File: src/rtl/gpo_timed_pkg.sv
// gpo_timed_pkg: shared definitions for the timed general-purpose output block.
//   - Register offsets relative to BASE_ADDR on the 8-bit CSR bus.
//   - One-shot pulse engine state encoding.
package gpo_timed_pkg;

    localparam logic [2:0] REG_OUT   = 3'd0;
    localparam logic [2:0] REG_BLINK = 3'd1;
    localparam logic [2:0] REG_RATE  = 3'd2;
    localparam logic [2:0] REG_PULSE = 3'd3;
    localparam logic [2:0] REG_PLEN  = 3'd4;

    typedef enum logic {
        PULSE_IDLE = 1'b0,
        PULSE_BUSY = 1'b1
    } pulse_state_e;

endpackage

File: src/rtl/gpo_pulse.sv
// gpo_pulse: per-pin one-shot engine with an 8-bit tick down-counter.
// Ports:
//   clk     in   system clock
//   rst     in   synchronous active-high reset
//   tick    in   shared timing tick, one clock wide
//   trigger in   start / restart request (ignored when plen is 0)
//   plen    in   pulse length in ticks
//   busy    out  high while the one-shot is running
module gpo_pulse
    import gpo_timed_pkg::*;
(
    input  logic       clk,
    input  logic       rst,
    input  logic       tick,
    input  logic       trigger,
    input  logic [7:0] plen,
    output logic       busy
);

    pulse_state_e state_q, state_d;
    logic [7:0]   cnt_q, cnt_d;

    always_comb begin
        state_d = state_q;
        cnt_d   = cnt_q;
        // A trigger beats the tick, so a retrigger on the final tick keeps the pin busy.
        if (trigger && (plen != 8'd0)) begin
            state_d = PULSE_BUSY;
            cnt_d   = plen;
        end else if ((state_q == PULSE_BUSY) && tick) begin
            if (cnt_q == 8'd1) begin
                state_d = PULSE_IDLE;
                cnt_d   = 8'd0;
            end else begin
                cnt_d = cnt_q - 8'd1;
            end
        end
    end

    always_ff @(posedge clk) begin
        if (rst) begin
            state_q <= PULSE_IDLE;
            cnt_q   <= 8'd0;
        end else begin
            state_q <= state_d;
            cnt_q   <= cnt_d;
        end
    end

    assign busy = (state_q == PULSE_BUSY);

endmodule

File: src/rtl/gpo_timed.sv
// gpo_timed: output-only GPIO block with static level, blink and one-shot pulse.
// Ports:
//   clk     in   system clock
//   rst     in   synchronous active-high reset
//   csr_a   in   CSR address (5 bits)
//   csr_di  in   CSR write data
//   csr_we  in   CSR write strobe, acts at the clk edge where it is high
//   csr_do  out  CSR read data, combinational
//   out     out  registered pin drive, NUM_GPIOS wide
// Registers at BASE_ADDR+: 0 OUT, 1 BLINK, 2 RATE, 3 PULSE (w: trigger, r: busy), 4 PLEN.
module gpo_timed
    import gpo_timed_pkg::*;
#(
    parameter logic [4:0] BASE_ADDR = 5'h00,
    parameter int         NUM_GPIOS = 8,
    parameter int         TICK_DIV  = 1000
) (
    input  logic                 clk,
    input  logic                 rst,
    input  logic [4:0]           csr_a,
    input  logic [7:0]           csr_di,
    input  logic                 csr_we,
    output logic [7:0]           csr_do,
    output logic [NUM_GPIOS-1:0] out
);

    localparam int PW = (TICK_DIV > 2) ? $clog2(TICK_DIV) : 1;
    localparam logic [PW-1:0] PRESC_LAST = PW'(TICK_DIV - 1);

    logic [NUM_GPIOS-1:0] out_reg_q, out_reg_d;
    logic [NUM_GPIOS-1:0] blink_q, blink_d;
    logic [7:0]           rate_q, rate_d;
    logic [7:0]           plen_q, plen_d;
    logic [PW-1:0]        presc_q, presc_d;
    logic [7:0]           bcnt_q, bcnt_d;
    logic                 phase_q, phase_d;
    logic [NUM_GPIOS-1:0] pin_q, pin_d;

    logic [4:0]           off;
    logic                 hit;
    logic                 we_out, we_blink, we_rate, we_pulse, we_plen;
    logic                 tick;
    logic [NUM_GPIOS-1:0] trig;
    logic [NUM_GPIOS-1:0] busy;

    // Address decode; BASE_ADDR+4 fits in 5 bits so the subtraction cannot wrap on a hit.
    assign off      = csr_a - BASE_ADDR;
    assign hit      = (csr_a >= BASE_ADDR) && (off <= 5'd4);
    assign we_out   = csr_we && hit && (off[2:0] == REG_OUT);
    assign we_blink = csr_we && hit && (off[2:0] == REG_BLINK);
    assign we_rate  = csr_we && hit && (off[2:0] == REG_RATE);
    assign we_pulse = csr_we && hit && (off[2:0] == REG_PULSE);
    assign we_plen  = csr_we && hit && (off[2:0] == REG_PLEN);

    assign tick = (presc_q == PRESC_LAST);
    assign trig = we_pulse ? csr_di[NUM_GPIOS-1:0] : '0;

    for (genvar i = 0; i < NUM_GPIOS; i++) begin : g_pulse
        gpo_pulse u_pulse (
            .clk     (clk),
            .rst     (rst),
            .tick    (tick),
            .trigger (trig[i]),
            .plen    (plen_q),
            .busy    (busy[i])
        );
    end

    always_comb begin
        out_reg_d = we_out   ? csr_di[NUM_GPIOS-1:0] : out_reg_q;
        blink_d   = we_blink ? csr_di[NUM_GPIOS-1:0] : blink_q;
        plen_d    = we_plen  ? csr_di : plen_q;
        rate_d    = rate_q;
        presc_d   = tick ? '0 : presc_q + PW'(1);
        bcnt_d    = bcnt_q;
        phase_d   = phase_q;
        if (tick) begin
            if (bcnt_q == rate_q) begin
                bcnt_d  = 8'd0;
                phase_d = ~phase_q;
            end else begin
                bcnt_d = bcnt_q + 8'd1;
            end
        end
        // A RATE write realigns the whole blink timebase so the new half-period starts cleanly.
        if (we_rate) begin
            rate_d  = csr_di;
            presc_d = '0;
            bcnt_d  = 8'd0;
            phase_d = 1'b0;
        end
        pin_d = out_reg_q ^ (blink_q & {NUM_GPIOS{phase_q}}) ^ busy;
    end

    always_ff @(posedge clk) begin
        if (rst) begin
            out_reg_q <= '0;
            blink_q   <= '0;
            rate_q    <= 8'd0;
            plen_q    <= 8'd0;
            presc_q   <= '0;
            bcnt_q    <= 8'd0;
            phase_q   <= 1'b0;
            pin_q     <= '0;
        end else begin
            out_reg_q <= out_reg_d;
            blink_q   <= blink_d;
            rate_q    <= rate_d;
            plen_q    <= plen_d;
            presc_q   <= presc_d;
            bcnt_q    <= bcnt_d;
            phase_q   <= phase_d;
            pin_q     <= pin_d;
        end
    end

    always_comb begin
        csr_do = 8'd0;
        if (hit) begin
            case (off[2:0])
                REG_OUT:   csr_do = 8'(out_reg_q);
                REG_BLINK: csr_do = 8'(blink_q);
                REG_RATE:  csr_do = rate_q;
                REG_PULSE: csr_do = 8'(busy);
                REG_PLEN:  csr_do = plen_q;
                default:   csr_do = 8'd0;
            endcase
        end
    end

    assign out = pin_q;

endmodule

File: config.mk
export PLATFORM = asap7
export DESIGN_NAME = gpo_timed
export DESIGN_NICKNAME = d
export VERILOG_FILES = /design/src/rtl/gpo_timed_pkg.sv /design/src/rtl/gpo_pulse.sv /design/src/rtl/gpo_timed.sv
export SDC_FILE = /design/constraint.sdc
export NUM_CORES = 1
export LEC_CHECK = 0
export ABC_AREA = 0
export BUFFER_PORTS_ARGS = -buffer_cell BUFx2_ASAP7_75t_R
export CAP_MARGIN = 20
export CORE_UTILIZATION = 67
export CORNER = BC
export DETAILED_ROUTE_END_ITERATION = 12
export GPL_TIMING_DRIVEN = 0
export PLACE_DENSITY = 0.87
export SYNTH_ARGS = -nofsm -noshare
export SYNTH_HDL_FRONTEND = slang
export SYNTH_SLANG_ARGS = --single-unit
File: constraint.sdc
# times in ps, capacitances in fF
create_clock -name clk -period 450 [get_ports clk]
set_clock_uncertainty 10 [all_clocks]
set_input_delay 0 -clock clk [delete_from_list [all_inputs] [get_ports clk]]
set_output_delay 0 -clock clk [all_outputs]
set_load 2 [all_outputs]
File: asap7_excerpts/config.mk
# Excerpt of asap7/config.mk
# A value set with ?= is a default, which the design's own settings replace.
export DONT_USE_CELLS          = *x1p*_ASAP7* *xp*_ASAP7*
export DONT_USE_CELLS          += SDF* ICG*
export IO_PLACER_H             ?= M4
export IO_PLACER_V             ?= M5
export MIN_ROUTING_LAYER       ?= M2
export MIN_CLK_ROUTING_LAYER   ?= M4
export MAX_ROUTING_LAYER       ?= M7
File: asap7_excerpts/tech.lef
# Excerpt of asap7/lef/asap7_tech_1x_201209.lef
LAYER M1
  TYPE ROUTING ;
  DIRECTION VERTICAL ;
  PITCH 0.036 ;
  WIDTH 0.018 ;
END M1
LAYER M2
  TYPE ROUTING ;
  DIRECTION HORIZONTAL ;
  WIDTH 0.018 ;
  PITCH 0.045 0.036 ;
END M2
LAYER M3
  TYPE ROUTING ;
  DIRECTION VERTICAL ;
  PITCH 0.036 ;
  WIDTH 0.018 ;
END M3
LAYER M4
  TYPE ROUTING ;
  DIRECTION HORIZONTAL ;
  PITCH 0.048 ;
  WIDTH 0.024 ;
END M4
LAYER M5
  TYPE ROUTING ;
  DIRECTION VERTICAL ;
  PITCH 0.048 ;
  WIDTH 0.024 ;
END M5
LAYER M6
  TYPE ROUTING ;
  DIRECTION HORIZONTAL ;
  PITCH 0.064 ;
  WIDTH 0.032 ;
END M6
LAYER M7
  TYPE ROUTING ;
  DIRECTION VERTICAL ;
  PITCH 0.064 ;
  WIDTH 0.032 ;
  TYPE ROUTING ;
  DIRECTION VERTICAL ;
END M7
# Excerpt of asap7/lef/asap7sc7p5t_28_R_1x_220121a.lef
SITE asap7sc7p5t
  CLASS CORE ;
  SIZE 0.054 BY 0.270 ;
END asap7sc7p5t
File: asap7_excerpts/setRC.tcl
# Excerpt of asap7/setRC.tcl
# Resistance in kohm and capacitance in fF, per um of wire. Final timing uses extracted values instead.
set_layer_rc -layer M2 -resistance 4.62311E-02 -capacitance 1.84542E-01
set_layer_rc -layer M3 -resistance 3.63251E-02 -capacitance 1.53955E-01
set_layer_rc -layer M4 -resistance 2.03083E-02 -capacitance 1.89434E-01
set_layer_rc -layer M5 -resistance 1.93005E-02 -capacitance 1.71593E-01
set_layer_rc -layer M6 -resistance 1.18619E-02 -capacitance 1.76146E-01
set_layer_rc -layer M7 -resistance 1.25311E-02 -capacitance 1.47030E-01
set_wire_rc -signal -resistance 3.23151E-02 -capacitance 1.73323E-01
set_wire_rc -clock -resistance 5.13971E-02 -capacitance 1.44549E-01
File: asap7_excerpts/cells.lib
/* Parts of the Liberty data used for synthesis and timing (excerpt, values as in the source). It
   holds, for a selection of cell families, the type with the most instances after synthesis (run
   1). It also covers part of the worst setup path after synthesis (run 1). Some of that path's arcs
   have their delay table, with only the index points near the path's slews and loads. Units and
   nominal conditions, the same in each file, are given once. Other cells, attributes and tables are
   omitted. */
/* asap7/lib/NLDM/asap7sc7p5t_SIMPLE_RVT_FF_nldm_211120.lib.gz */
library (asap7sc7p5t_SIMPLE_RVT_FF_nldm_250407) {
  delay_model : table_lookup;
  capacitive_load_unit (1,ff);
  leakage_power_unit : "1pW";
  time_unit : "1ps";
  voltage_unit : "1V";
  nom_temperature : 0;
  nom_voltage : 0.77;
  operating_conditions (FF_0.77_0) {
    process : 1;
    temperature : 0;
    voltage : 0.77;
  }
  lu_table_template (delay_template_7x7) {
    variable_1 : input_net_transition;
    variable_2 : total_output_net_capacitance;
  }
  cell (AND2x4_ASAP7_75t_R) {
    area : 0.1458;
    pin (Y) {
      direction : output;
      function : "(A * B)";
      max_capacitance : 184.32;
      timing () {
        related_pin : "B";
        timing_sense : positive_unate;
        timing_type : combinational;
        cell_rise (delay_template_7x7) {
          index_1 ("5, 10, 20");
          index_2 ("2.88, 5.76");
          values ( \
            "14.0492, 16.5452", \
            "15.5063, 17.9984", \
            "18.0845, 20.5913" \
          );
        }
      }
    }
    pin (A) {
      direction : input;
      capacitance : 1.12829;
    }
    pin (B) {
      direction : input;
      capacitance : 1.0873;
    }
  }
  cell (NAND2x1_ASAP7_75t_R) {
    area : 0.08748;
    cell_leakage_power : 73.0228;
    leakage_power () {
      value : 73.0228;
    }
    pin (Y) {
      direction : output;
      function : "(!A) + (!B)";
      max_capacitance : 46.08;
    }
    pin (A) {
      direction : input;
      capacitance : 1.07898;
    }
    pin (B) {
      direction : input;
      capacitance : 1.08055;
    }
  }
  cell (OR5x1_ASAP7_75t_R) {
    area : 0.11664;
    pin (Y) {
      direction : output;
      function : "(A) + (B) + (C) + (D) + (E)";
      max_capacitance : 46.08;
      timing () {
        related_pin : "D";
        timing_sense : positive_unate;
        timing_type : combinational;
        cell_fall (delay_template_7x7) {
          index_1 ("10, 20");
          index_2 ("0.72, 1.44, 2.88");
          values ( \
            "31.9488, 35.1254, 40.2692", \
            "33.6021, 36.7786, 41.9195" \
          );
        }
      }
    }
    pin (A) {
      direction : input;
      capacitance : 0.56734;
    }
    pin (B) {
      direction : input;
      capacitance : 0.522478;
    }
    pin (C) {
      direction : input;
      capacitance : 0.520474;
    }
    pin (D) {
      direction : input;
      capacitance : 0.52088;
    }
    pin (E) {
      direction : input;
      capacitance : 0.561649;
    }
  }
  cell (XNOR2x2_ASAP7_75t_R) {
    area : 0.16038;
    cell_leakage_power : 154.365;
    leakage_power () {
      value : 154.365;
    }
    pin (Y) {
      direction : output;
      function : "(A * B) + (!A * !B)";
      max_capacitance : 92.16;
    }
    pin (A) {
      direction : input;
      capacitance : 1.08224;
    }
    pin (B) {
      direction : input;
      capacitance : 1.01434;
    }
  }
  cell (XOR2x2_ASAP7_75t_R) {
    area : 0.16038;
    pin (Y) {
      direction : output;
      function : "(A * !B) + (!A * B)";
      max_capacitance : 92.16;
      timing () {
        related_pin : "B";
        timing_sense : non_unate;
        timing_type : combinational;
        cell_rise (delay_template_7x7) {
          index_1 ("10, 20, 40");
          index_2 ("1.44, 2.88");
          values ( \
            "25.3921, 28.0178", \
            "28.3523, 30.9757", \
            "32.7811, 35.3928" \
          );
        }
      }
    }
    pin (A) {
      direction : input;
      capacitance : 0.995826;
    }
    pin (B) {
      direction : input;
      capacitance : 1.08174;
    }
  }
}
/* asap7/lib/NLDM/asap7sc7p5t_SEQ_RVT_FF_nldm_220123.lib */
library (asap7sc7p5t_SEQ_RVT_FF_nldm_220123) {
  lu_table_template (delay_template_7x7) {
    variable_1 : input_net_transition;
    variable_2 : total_output_net_capacitance;
  }
  cell (DFFHQNx1_ASAP7_75t_R) {
    area : 0.2916;
    leakage_power () {
      value : 150.698;
    }
    pin (QN) {
      direction : output;
      function : "IQN";
      max_capacitance : 46.08;
      timing () {
        related_pin : "CLK";
        timing_sense : non_unate;
        timing_type : rising_edge;
        cell_fall (delay_template_7x7) {
          index_1 ("5, 10, 20");
          index_2 ("2.88, 5.76, 11.52");
          values ( \
            "41.5655, 50.4255, 65.2031", \
            "43.095, 51.954, 66.7169", \
            "45.8049, 54.6668, 69.46" \
          );
        }
      }
    }
    pin (CLK) {
      direction : input;
      capacitance : 0.52201;
    }
    pin (D) {
      direction : input;
      capacitance : 0.62135;
    }
    ff (IQN,IQNN) {
      clocked_on : "CLK";
      next_state : "!D";
    }
  }
}
# ---- Yosys cells after proc, flatten, opt, wreduce, memory -nomap -nowiden
# Cells that the tools add are included.
dict set report word_totals {
  inputBits 16
  elab_cells 156
  regBits 131
  output_inout_bits 16
}
dict set report op_classes {
  n_lt_le_gt_ge 1
  addsub 10
  n_mux 52
  bitwise 4
  reduce_logical 51
  eq_ne 14
}
# op count
set ops {}
lappend ops {{8-bit two-way mux} 27}
lappend ops {{8-bit by 1-bit equality test with 1-bit output, second input constant} 8}
lappend ops {{8-bit by 1-bit subtractor with 8-bit output, second input constant} 8}
lappend ops {{8-bit case mux with 5 select lines} 1}
lappend ops {{2-bit nonzero test} 16}
lappend ops {{1-bit two-way mux} 24}
lappend ops {{1-bit logical AND} 22}
lappend ops {{2-bit AND reduction} 9}
lappend ops {{8-bit bitwise XOR} 2}
lappend ops {{10-bit by 1-bit adder with 10-bit output, second input constant} 1}
lappend ops {{10-bit equality test, second input constant} 1}
lappend ops {{8-bit by 1-bit adder with 8-bit output, second input constant} 1}
lappend ops {{8-bit AND} 1}
lappend ops {{8-bit equality test} 1}
lappend ops {{8-bit nonzero test} 1}
lappend ops {{3-bit by 2-bit equality test with 1-bit output, second input constant} 2}
lappend ops {{5-bit by 3-bit less-or-equal comparator with 1-bit output, second input constant} 1}
lappend ops {{3-bit by 1-bit equality test with 1-bit output, second input constant} 1}
lappend ops {{3-bit equality test, second input constant} 1}
lappend ops {{3-bit zero test} 1}
lappend ops {{3-bit OR reduction} 1}
lappend ops {{2-bit OR reduction} 1}
lappend ops {{1-bit NOT} 1}

# ---- Depth between registers and ports, before layout
# Gate-level depths: netlist (run 1).
dict set report logic_depth {
  word_depth 7
  ltp_mapped 10
  depth_no_buf 5
}

# ---- Hierarchy
# From an unflattened synthesis (run 1), not the netlist that was laid out.
dict set report hier_totals {
  hier_cells 879
  hier_area_um2 113.287
}
# mod cells_each instances seq_area_each_um2 area_each_um2
set modules_own_cells {}
lappend modules_own_cells {gpo_pulse 67 8 2.624 8.500}
lappend modules_own_cells {gpo_timed 343 1 17.204 45.285}

# ---- Worst setup path after synthesis (run 1)
# Ideal clock, no wire load.
dict set report synth_timing {
  kind {reg-to-reg}
  startpoint {register presc_q[1]}
  endpoint {register bcnt_q[7]}
  path_buffers 1
  path_slack_ps 219.3
  setup_ps 14.9
  synth_period_minus_slack_ps 230.7
  required_time_ps 425.1
  arrival_time_ps 205.7
  stages_incl_launch_ff 7
  path_cell_list {DFFHQNx1 -> OR3x1 -> OR4x1 -> BUFx3 -> OR5x1 -> XOR2x2 -> AND2x4}
}
dict set report synth_via {
  elab_chain_cells 1
}
# item line_no
set synth_lines {}
lappend synth_lines {{start, declared} gpo_timed.sv:34} ;# logic [PW-1:0] presc_q, presc_d;
lappend synth_lines {{start signal, assigned} gpo_timed.sv:110} ;# presc_q <= presc_d;
lappend synth_lines {{10-bit equality test} gpo_timed.sv:55} ;# assign tick = (presc_q == PRESC_LAST);
lappend synth_lines {{end signal, assigned} gpo_timed.sv:111} ;# bcnt_q <= bcnt_d;
lappend synth_lines {{end, declared} gpo_timed.sv:35} ;# logic [7:0] bcnt_q, bcnt_d;
# No other way between the ends.
# A chain may end at the register's enable or synchronous reset.

# ---- Worst setup path after layout (run 1)
dict set report layout_timing {
  startpoint {register presc_q[7]}
  endpoint {register bcnt_q[2]}
}
# Same word-level chain as after synthesis.

# ---- Use of the excerpt's cells after synthesis (run 1)
# lib_cell count total_area_um2
set synth_cells_by_type {}
lappend synth_cells_by_type {DFFHQNx1 131 38.200}
lappend synth_cells_by_type {NAND2x1 78 6.823}
lappend synth_cells_by_type {XNOR2x2 59 9.462}
lappend synth_cells_by_type {XOR2x2 10 1.604}
lappend synth_cells_by_type {OR5x1 6 0.700}
lappend synth_cells_by_type {AND2x4 1 0.146}
lappend synth_cells_by_type {{other types (36)} 528 53.130}
lappend synth_cells_by_type {{all cells} 813 110.064}

# ---- Slew, load and delay along the worst setup path after synthesis (run 1)
# Ideal clock, no wire load.
dict set report synth_path_start {
  kind {reg-to-reg}
  launch_clock_arrival_ps 0.0
}
# lib_cell pins edges input_transition_ps fanout load_fF arc_delay_ps
set synth_path_arcs {}
lappend synth_path_arcs {DFFHQNx1 {CLK to QN} {rise to fall} 0.0 5 4.78 45.9}
lappend synth_path_arcs {OR3x1 {B to Y} {fall to fall} 33.6 4 2.38 30.3}
lappend synth_path_arcs {OR4x1 {D to Y} {fall to fall} 17.1 3 1.83 31.5}
lappend synth_path_arcs {BUFx3 {A to Y} {fall to fall} 15.6 10 7.64 21.4}
lappend synth_path_arcs {OR5x1 {D to Y} {fall to fall} 15.9 2 1.68 36.9}
lappend synth_path_arcs {XOR2x2 {B to Y} {fall to rise} 16.7 1 1.09 26.7}
lappend synth_path_arcs {AND2x4 {B to Y} {rise to rise} 8.0 1 0.62 13.0}
dict set report synth_capture {
  arrival_time_ps 205.7
  required_time_ps 425.1
  path_slack_ps 219.3
}

==> flow_summary.toml, run 1 <==
[status]
status = "finished, final reports clean"

[routing]
wl_m3_microns = 1380
drtIter0Drc = 243
ant_nets = 0
wl_m2_microns = 827
drc = 0
drtPass1Iterations = 6
wl_per_cell_microns = 2.63
vias_per_cell = 8.59
route.vias.total = 8735
routed_wl_microns = 2680
wl_m4_microns = 358

[synth]
synth_seq_area_share_pct = 34.7
ys.flop_type = "DFFHQNx1"
synth_cells = 813
syn_area_sq_um = 110
syn_avg_cell_area_sq_um = 0.135
ys_ff_latch = 131
synth_cell_types = 42
synthArstFlopShare_pct = 0
syn-num-nets = 829
ys_warn_count = 1

[timing]
setup_viol_count_final = 0
setup_tns_ps = 0
hold_viol_final = 0
whs_ps = 1.92
worstMarginPinSlew_ps = 68.4
post-route-period-util_pct = 57.2
maxSlewViolCount = 0
period_needed_ps = 258
max_freq_ghz = 3.88
rsz0062_at_grt = "false"
slew_headroom_pct = 78.6

[worst_hold_path]
hp-class = "in -> reg"

[clocking]
cts_setup_buffers = 0
cts_tree = "done"
cts.repair.resized = 0
holdBufCountCts = 49
htree_levels = 4
cts_root_buf = "BUFx4"
clkLatencyLatePin_ps = 65
cts_made_buffers = 17
clock-sinks = 131
clkSlewWorstSetupHoldPaths_ps = 12
clk_path_buf_depth = 2

[critical_path]
critPathMaxStageDelay_ps = 51
required_ps = 498
critPathSlowestCell = "DFFHQNx1"
cp_cell_sequence = "NOR3x1, AND4x2, BUFx3, AND3x1, NOR2x2, OA211x2"
path_class = "reg -> reg"
crit_buf_inv = 1
critical_path_arrival_ps = 306
worstPathMaxFanout = 10
cp-end-kind = "register"
start_kind = "register"
crit_family = "simple AND/OR/NAND/NOR gates"

[global_route]
grt_pass1_vias = 7996
grt_overflow_total = 0
grt.total_usage_pct = 15.0
grt_max_degree = 17
grt_pass1_wl_microns = 4040

[cells_and_area]
largest_reg_flops = 64
antenna_cells = 0
largest-register = "g_pulse.u_pulse.cnt_q"
layout-drive-gt1-share_pct = 39.1
area_growth_pct = 13.1
mostFrequentLayoutCell = "DFFHQNx1"
top_regs = "g_pulse.u_pulse.cnt_q (64), presc_q (10)"
nets = 926
layout_common_cells = "DFFHQNx1, BUFx2, NAND2x1"

[floorplan]
io_pins = 32
die_w_microns = 14.8
dieArea_sq_um = 220
floorplan.rows = 47
die_h_microns = 14.8
start_util_pct = 68.1
coreArea_sq_um = 162

[place]
io_buffers = 28
gp_congestion = 0.613
dp_hpwl_microns = 1830

[power]
leakage_uw = 0.0858
p_total_uw = 1060
peakVddDrop_uv = 4010
p_per_area_nw_per_um2 = 8500

[job]
maxCapViolations = 0
## final timing paths
check	from	to	slack, ps	cells after the start
worst min-delay path	csr_a[1]	out_reg_q[2]	2	6
worst max register to register	presc_q[7]	bcnt_q[2]	192	6
worst max-delay path	presc_q[7]	bcnt_q[2]	192	6
worst min register to register	plen_q[3]	g_pulse[4].u_pulse.cnt_q[3]	40	1
## metal layers
layer  GRT usage [%]  share of wire [%]  vias up
M1                 -                  -     3176
M5              4.88                3.9        4
M7                 0                  0        -
M6                 0              0.075        0
M3              32.4                 52      796
M4              3.82                 13      113
M2              31.7                 31     4646
## cells in the mapped netlist, types with 2 or more instances
cell	instances	area, sq um
AND2x2	29	2.54
AND3x1	53	4.64
AND4x1	40	4.08
AND5x1	17	1.98
AND5x2	2	0.583
AO21x1	14	1.22
AO221x1	10	1.46
AO22x1	4	0.525
AO32x1	26	3.03
AOI211x1	5	0.875
AOI21x1	10	1.17
AOI221x1	8	1.63
BUFx12f	2	0.525
BUFx2	32	2.33
BUFx3	8	0.700
BUFx6f	7	1.02
DFFHQNx1	131	38.2
INVx1	53	2.32
NAND2x1	78	6.82
NOR2x1	28	2.45
NOR3x1	4	0.642
OA211x2	54	6.30
OA21x2	20	2.04
OA222x2	4	0.700
OA22x2	4	0.583
OA31x2	2	0.437
OAI21x1	22	2.57
OAI22x1	4	0.583
OR2x2	11	0.962
OR3x1	37	3.24
OR4x1	11	1.12
OR5x1	6	0.700
XNOR2x2	59	9.46
XOR2x2	10	1.60
## area by class of cell
class	instances	area, sq um
plain buffers	50	4.69
clock buffers	24	5.38
clock inverters	8	0.642
fillers	714	37.2
inverters	53	2.32
multi-input cells	579	64.9
flip-flops and latches	131	38.2
well taps	94	2.74
repair buffers	78	5.69
## stage by stage
step | worst slack [ps] | cell area [sq um] | utilization [%] | instances
after floorplan | 219 | 110 | - | 813
after global routing | 191 | 125 | 77.0 | 1017
final | 192 | 125 | 77.0 | 1017
after global placement | 201 | 115 | 71.0 | 935
after CTS | 199 | 124 | 76.9 | 1016
after detailed placement | 198 | 115 | 71.0 | 935
## power by group
| part | switching (uW) | internal, uW |
|---|---|---|
| sequential | 3.26 | 443 |
| combinational | 35.2 | 27.6 |
| clock | 200 | 349 |
## worst min-delay path: cells and delay by family
| family | cells | cell delay, ps |
|---|---|---|
| compound gates | 1 | 23 |
| buf+inv | 3 | 43 |
| simple gates | 2 | 21 |
## logic make-up after synthesis
logic type / after synthesis / synth area share [%]
AO/OA/AOI/OAI: 188 / 21.1
XOR/XNOR: 70 / 10.2
buffers and inverters: 103 / 6.37
flip-flops: 131 / 34.7
AND/OR/NAND/NOR: 321 / 27.6
(Power assumes the default switching activity.)
==> inputs of run 2 (changes only) <==
ABC_AREA = 1   (was 0)
CORE_UTILIZATION = 63   (was 67)
PLACE_DENSITY = 0.83   (was 0.87)
clock period = 240 ps   (was 450 ps; I/O delays follow)
==> flow_summary.toml, run 2 <==
[critical_path]
required_ps = 283
rr_startpoint = "presc_q[8]"
worstPathMaxFanout = 10
cp-end-kind = "register"
path_class = "reg -> reg"
critical_path_arrival_ps = 280
crit_path_start = "presc_q[8]"
start_kind = "register"

[synth]
syn_avg_cell_area_sq_um = 0.125
syn_area_sq_um = 125
synth_top_area_share_pct = 30.5
yosys.area.top_type = "DFFHQNx1"
synth_cells = 1005
syn-num-nets = 1021
synth_cell_types = 34
ys_warn_count = 1
synth.most_common_cell = "AOI21x1"
yosys-top-cells-area = "DFFHQNx1, AOI21x1, NOR2x1, XOR2x2, NAND2x1"
ys_top_cells_by_count = "AOI21x1, DFFHQNx1, INVx1"
ys.flop_type = "DFFHQNx1"
synth_seq_area_share_pct = 30.5
ys_ff_latch = 131
synthArstFlopShare_pct = 0

[global_route]
grt_pass1_vias = 8290
grt.total_usage_pct = 11.8
grt_pass1_wl_microns = 3970
grt_max_degree = 17
grt_overflow_total = 0

[timing]
maxSlewViolCount = 0
hold_viol_final = 0
setup_viol_count_final = 0
max_freq_ghz = 4.23
period_needed_ps = 237
finalWorstSetupSlack_ps = 3.33
worstMarginPinSlew_ps = 89.2
post-route-period-util_pct = 98.6
setup_tns_ps = 0
slew_headroom_pct = 72.1

[clocking]
htree_levels = 4
clock-sinks = 131
cts_root_buf = "BUFx4"
clk_path_buf_depth = 2
cts_made_buffers = 17
clkLatencyLatePin_ps = 63
clkSlewWorstSetupHoldPaths_ps = 13
cts_tree = "done"

[power]
switching_share_pct = 23.2
clkPwrFrac_pct = 51.1
combPwrFrac_pct = 5.7
seq_power_share_pct = 43.2
p_total_uw = 1930
switchingPower_uw = 447
leakage_uw = 0.102
peakVddDrop_uv = 6780
p_int_uw = 1480
p_per_area_nw_per_um2 = 13500

[cells_and_area]
mostFrequentLayoutCell = "AOI21x1"
fin_area_sq_um = 143
antenna_cells = 0
fill_cells = 905
seq_area_sq_um = 38.2
largest-register = "g_pulse.u_pulse.cnt_q"
layout_common_cells = "AOI21x1, DFFHQNx1, INVx1"
nets = 1142
layoutNonFillerInstCount = 1241
area_growth_pct = 14.0
layout-drive-gt1-share_pct = 35.6
top_regs = "g_pulse.u_pulse.cnt_q (64), presc_q (10)"
largest_reg_flops = 64
multi_input_area_sq_um = 78.2

[worst_hold_path]
hp-start = "csr_di[0]"
hp-class = "in -> reg"

[status]
status = "finished, final reports clean"

[routing]
drtIter0Drc = 153
vias_per_cell = 7.07
wl_m4_microns = 227
wl_per_cell_microns = 2.02
route.vias.total = 8775
wl_m3_microns = 1330
highest_layer = "M6"
ant_nets = 0
drc = 0
routed_wl_microns = 2500
wl_m2_microns = 887
drtPass1Iterations = 4

[place]
gp_congestion = 0.585
pre_cts_ws_ps = -35.3
io_buffers = 30
dp_hpwl_microns = 1770
postPlaceCellArea_sq_um = 130
placedCellCount = 1137

[floorplan]
dieArea_sq_um = 259
floorplan.rows = 51
start_util_pct = 64.8
coreArea_sq_um = 193
io_pins = 32
die_w_microns = 16.1
die_h_microns = 16.1

[job]
maxCapViolations = 0
==> run 2: worst max-delay path: stages, from the launching register on <==
cell	delay [ps]
DFFHQNx2	49
NOR2x1	14
NAND3x1	19
INVx3	16
NAND2x2	25
INVx2	18
BUFx3	28
AO21x1	21
AND3x1	13
NOR2x1	7
==> run 2: stage by stage <==
| stage | hold WS, ps | util [%] |
|---|---|---|
| floorplan | 3.10 | - |
| global placement | 18.9 | 67.5 |
| detailed placement | 18.8 | 67.5 |
| CTS | 3.21 | 73.0 |
| global route | 3.11 | 73.8 |
| finish | 4.20 | 73.8 |
==> run 2: path summary, 6_finish.rpt <==
kind | slack (ps) | end | cells past startpoint
setup / recovery | 3 | g_pulse[2].u_pulse.cnt_q[0] | 9
hold / removal | 4 | plen_q[0] | 6
setup reg to reg | 3 | g_pulse[2].u_pulse.cnt_q[0] | 9
hold reg to reg | 28 | presc_q[7] | 1
==> run 2: logic make-up (layout without fill, tap and decap cells) <==
logic type / count (synthesis) / after routing / synth area share (%)
compound gates: 280 / 280 / 25.8
simple gates: 360 / 360 / 27.7
buf+inv: 168 / 302 / 7.53
xor+xnor: 66 / 66 / 8.45
flops: 131 / 131 / 30.5
==> run 2: final cells by class <==
type | instances | area share (%)
multi-input combinational | 706 | 54.8
sequential | 131 | 26.8
timing repair buffer | 102 | 5.54
inverter | 127 | 4.02
clock buffer | 24 | 3.55
buffer | 41 | 2.76
tap | 102 | 2.08
clock inverter | 8 | 0.490
==> run 2: per-layer routing <==
layer | track usage [%] | vias to the layer above
M6 | 0.169 | 0
M7 | 0 | -
M3 | 26.2 | 474
M2 | 25.6 | 4711
M4 | 2.58 | 67
M1 | - | 3519
M5 | 2.55 | 4
==> run 2: timing repair <==
| item | CTS | global route |
|---|---|---|
| gates cloned | 0 | 0 |
| gates resized for setup | 16 | 7 |
| setup endpoints to repair | 81 | 47 |
| setup buffers | 9 | 15 |
| endpoints found under the hold margin | 117 | 0 |
| hold buffers | 48 | 0 |
| pin swaps | 9 | 9 |
==> run 2: power groups by stage <==
| stage | registers, uW | clock network (uW) | logic (uW) |
|---|---|---|---|
| after floorplan | 858 | 0 | 71.4 |
| after global placement | 858 | 0 | 89.9 |
| after detailed placement | 858 | 0 | 90.1 |
| after CTS | 833 | 983 | 106 |
| after global routing | 832 | 1010 | 112 |
| final | 832 | 985 | 109 |
==> inputs of run 3 (changes only) <==
CELL_PAD_IN_SITES_DETAIL_PLACEMENT = 1   (was not set)
CELL_PAD_IN_SITES_GLOBAL_PLACEMENT = 1   (was not set)
CORE_UTILIZATION = 50   (was 63)
GPL_TIMING_DRIVEN = 1   (was 0)
PLACE_DENSITY = not set   (was 0.83)
PLACE_DENSITY_LB_ADDON = 0.1   (was not set)
==> flow_summary.toml, run 3 (synthesis results as in run 2) <==
[place]
io_buffers = 31
gp_congestion = 0.562
postPlaceCellArea_sq_um = 131
dp_hpwl_microns = 1930

[critical_path]
path_class = "reg -> out"
worstPathMaxFanout = 6
required_ps = 230
reg2reg_depth = 10
crit_path_start = "plen_q[2]"
rr_startpoint = "presc_q[6]"
ff2ff_setup_slack_ps = 10
r2r-end = "g_pulse[5].u_pulse.cnt_q[1]"
cp-end-kind = "output port"
critical_path_arrival_ps = 224
start_kind = "register"

[clocking]
clk_path_buf_depth = 2
cts_setup_buffers = 0
cts_root_buf = "BUFx4"
clkLatencyLatePin_ps = 63
cts_made_buffers = 17
htree_levels = 4
clkSlewWorstSetupHoldPaths_ps = 12
cts_tree = "done"
clock-sinks = 131

[cells_and_area]
multi_input_area_sq_um = 77.8
antenna_cells = 0
area_growth_pct = 12.4
layout_common_cells = "AOI21x1, DFFHQNx1, INVx1"
nets = 1124
fill_cells = 1813
fin_area_sq_um = 141
largest-register = "g_pulse.u_pulse.cnt_q"
mostFrequentLayoutCell = "AOI21x1"
seq_area_sq_um = 38.2
largest_reg_flops = 64
top_regs = "g_pulse.u_pulse.cnt_q (64), presc_q (10)"
layout-drive-gt1-share_pct = 33.6

[timing]
setup_tns_ps = 0
maxSlewViolCount = 0
period_needed_ps = 234
post-route-period-util_pct = 97.4
worstMarginPinSlew_ps = 151
hold_viol_final = 0
slew_headroom_pct = 52.9
setup_viol_count_final = 0
max_freq_ghz = 4.28

[status]
status = "finished, final reports clean"

[power]
p_total_uw = 1940
switchingPower_uw = 448
switching_share_pct = 23.1
p_per_area_nw_per_um2 = 13800
peakVddDrop_uv = 8260
combPwrFrac_pct = 5.5
clkPwrFrac_pct = 51.5
p_int_uw = 1490
leakage_uw = 0.0987
seq_power_share_pct = 42.9

[floorplan]
die_w_microns = 17.8
io_pins = 32
start_util_pct = 50.7
floorplan.rows = 58
coreArea_sq_um = 247
dieArea_sq_um = 318
die_h_microns = 17.8

[routing]
drtIter0Drc = 92
drtPass1Iterations = 4
drc = 0
routed_wl_microns = 2670
route.vias.total = 8655
wl_per_cell_microns = 2.16
vias_per_cell = 7.00
ant_nets = 0

[worst_hold_path]
hp-class = "in -> reg"
hold_depth = 6
hp-start = "csr_di[3]"
hold_path_end = "plen_q[3]"

[global_route]
grt.total_usage_pct = 10.4
grt_pass1_vias = 8512
grt_overflow_total = 0
grt_pass1_wl_microns = 4240
grt_max_degree = 67

[job]
maxCapViolations = 0
-- run 3: stage by stage --
step | util (%) | hold WS, ps | instances | setup slack (ps)
3_5_place_dp | 53.2 | 19.6 | 1157 | 3.75
3_3_place_gp | 53.2 | 19.2 | 1157 | 5.32
5_1_grt | 57.0 | 4.90 | 1237 | -0.685
6_report | 57.0 | 5.39 | 1237 | 6.25
2_1_floorplan | - | 3.10 | 1005 | -0.409
4_1_cts | 57.0 | 2.92 | 1237 | 3.60
-- run 3: worst max path at each step --
stage	to	slack, ps	depth (start not counted)
after floorplan	g_pulse[4].u_pulse.cnt_q[1]	-0.4	9
after global placement	g_pulse[5].u_pulse.cnt_q[2]	5	10
after detailed placement	g_pulse[5].u_pulse.cnt_q[5]	4	10
after CTS	g_pulse[5].u_pulse.cnt_q[5]	4	10
after global routing	csr_do[2]	-0.7	6
final	csr_do[2]	6	6
-- run 3: power by group through the flow --
| stage | registers (uW) | clock network [uW] | logic [uW] |
|---|---|---|---|
| 2_1_floorplan | 858 | 0 | 71.4 |
| 3_3_place_gp | 858 | 0 | 91.7 |
| 3_5_place_dp | 858 | 0 | 92.2 |
| 4_1_cts | 833 | 1000 | 107 |
| 5_1_grt | 832 | 1030 | 111 |
| 6_report | 832 | 999 | 107 |
-- run 3: routing by layer --
metal	up-vias	GRT usage, %	wire length (microns)	share of wire [%]
M7	-	0	0	0
M6	0	0	0	0
M5	0	2.03	53	2.0
M4	55	1.54	135	5.1
M3	260	22.9	1420	53
M2	4856	23.6	1060	40
M1	3484	-	-	-
-- run 3: final cells by class --
type / count / share of cell area [%]
multi-input cells: 706 / 55.2
flip-flops and latches: 131 / 27.1
repair buffers: 125 / 7.07
inverters: 127 / 4.02
clock buffers: 23 / 3.62
well taps: 116 / 2.40
clock inverters: 9 / 0.507
-- run 3: worst max-delay path, stage by stage, from the launching register on --
cell and delay [ps]:
DFFHQNx1 39, BUFx3 24, INVx1 30, AO32x1 30, AOI21x1 9, AOI21x1 10, BUFx2 17
-- run 3: what timing repair did --
action / 4_1_cts / 5_1_grt
endpoints found under the hold margin: 119 / 0
pin swaps: 0 / 0
gates resized for setup: 1 / 3
hold buffers: 48 / 0
setup endpoints to repair: 5 / 10
cloned: 0 / 0
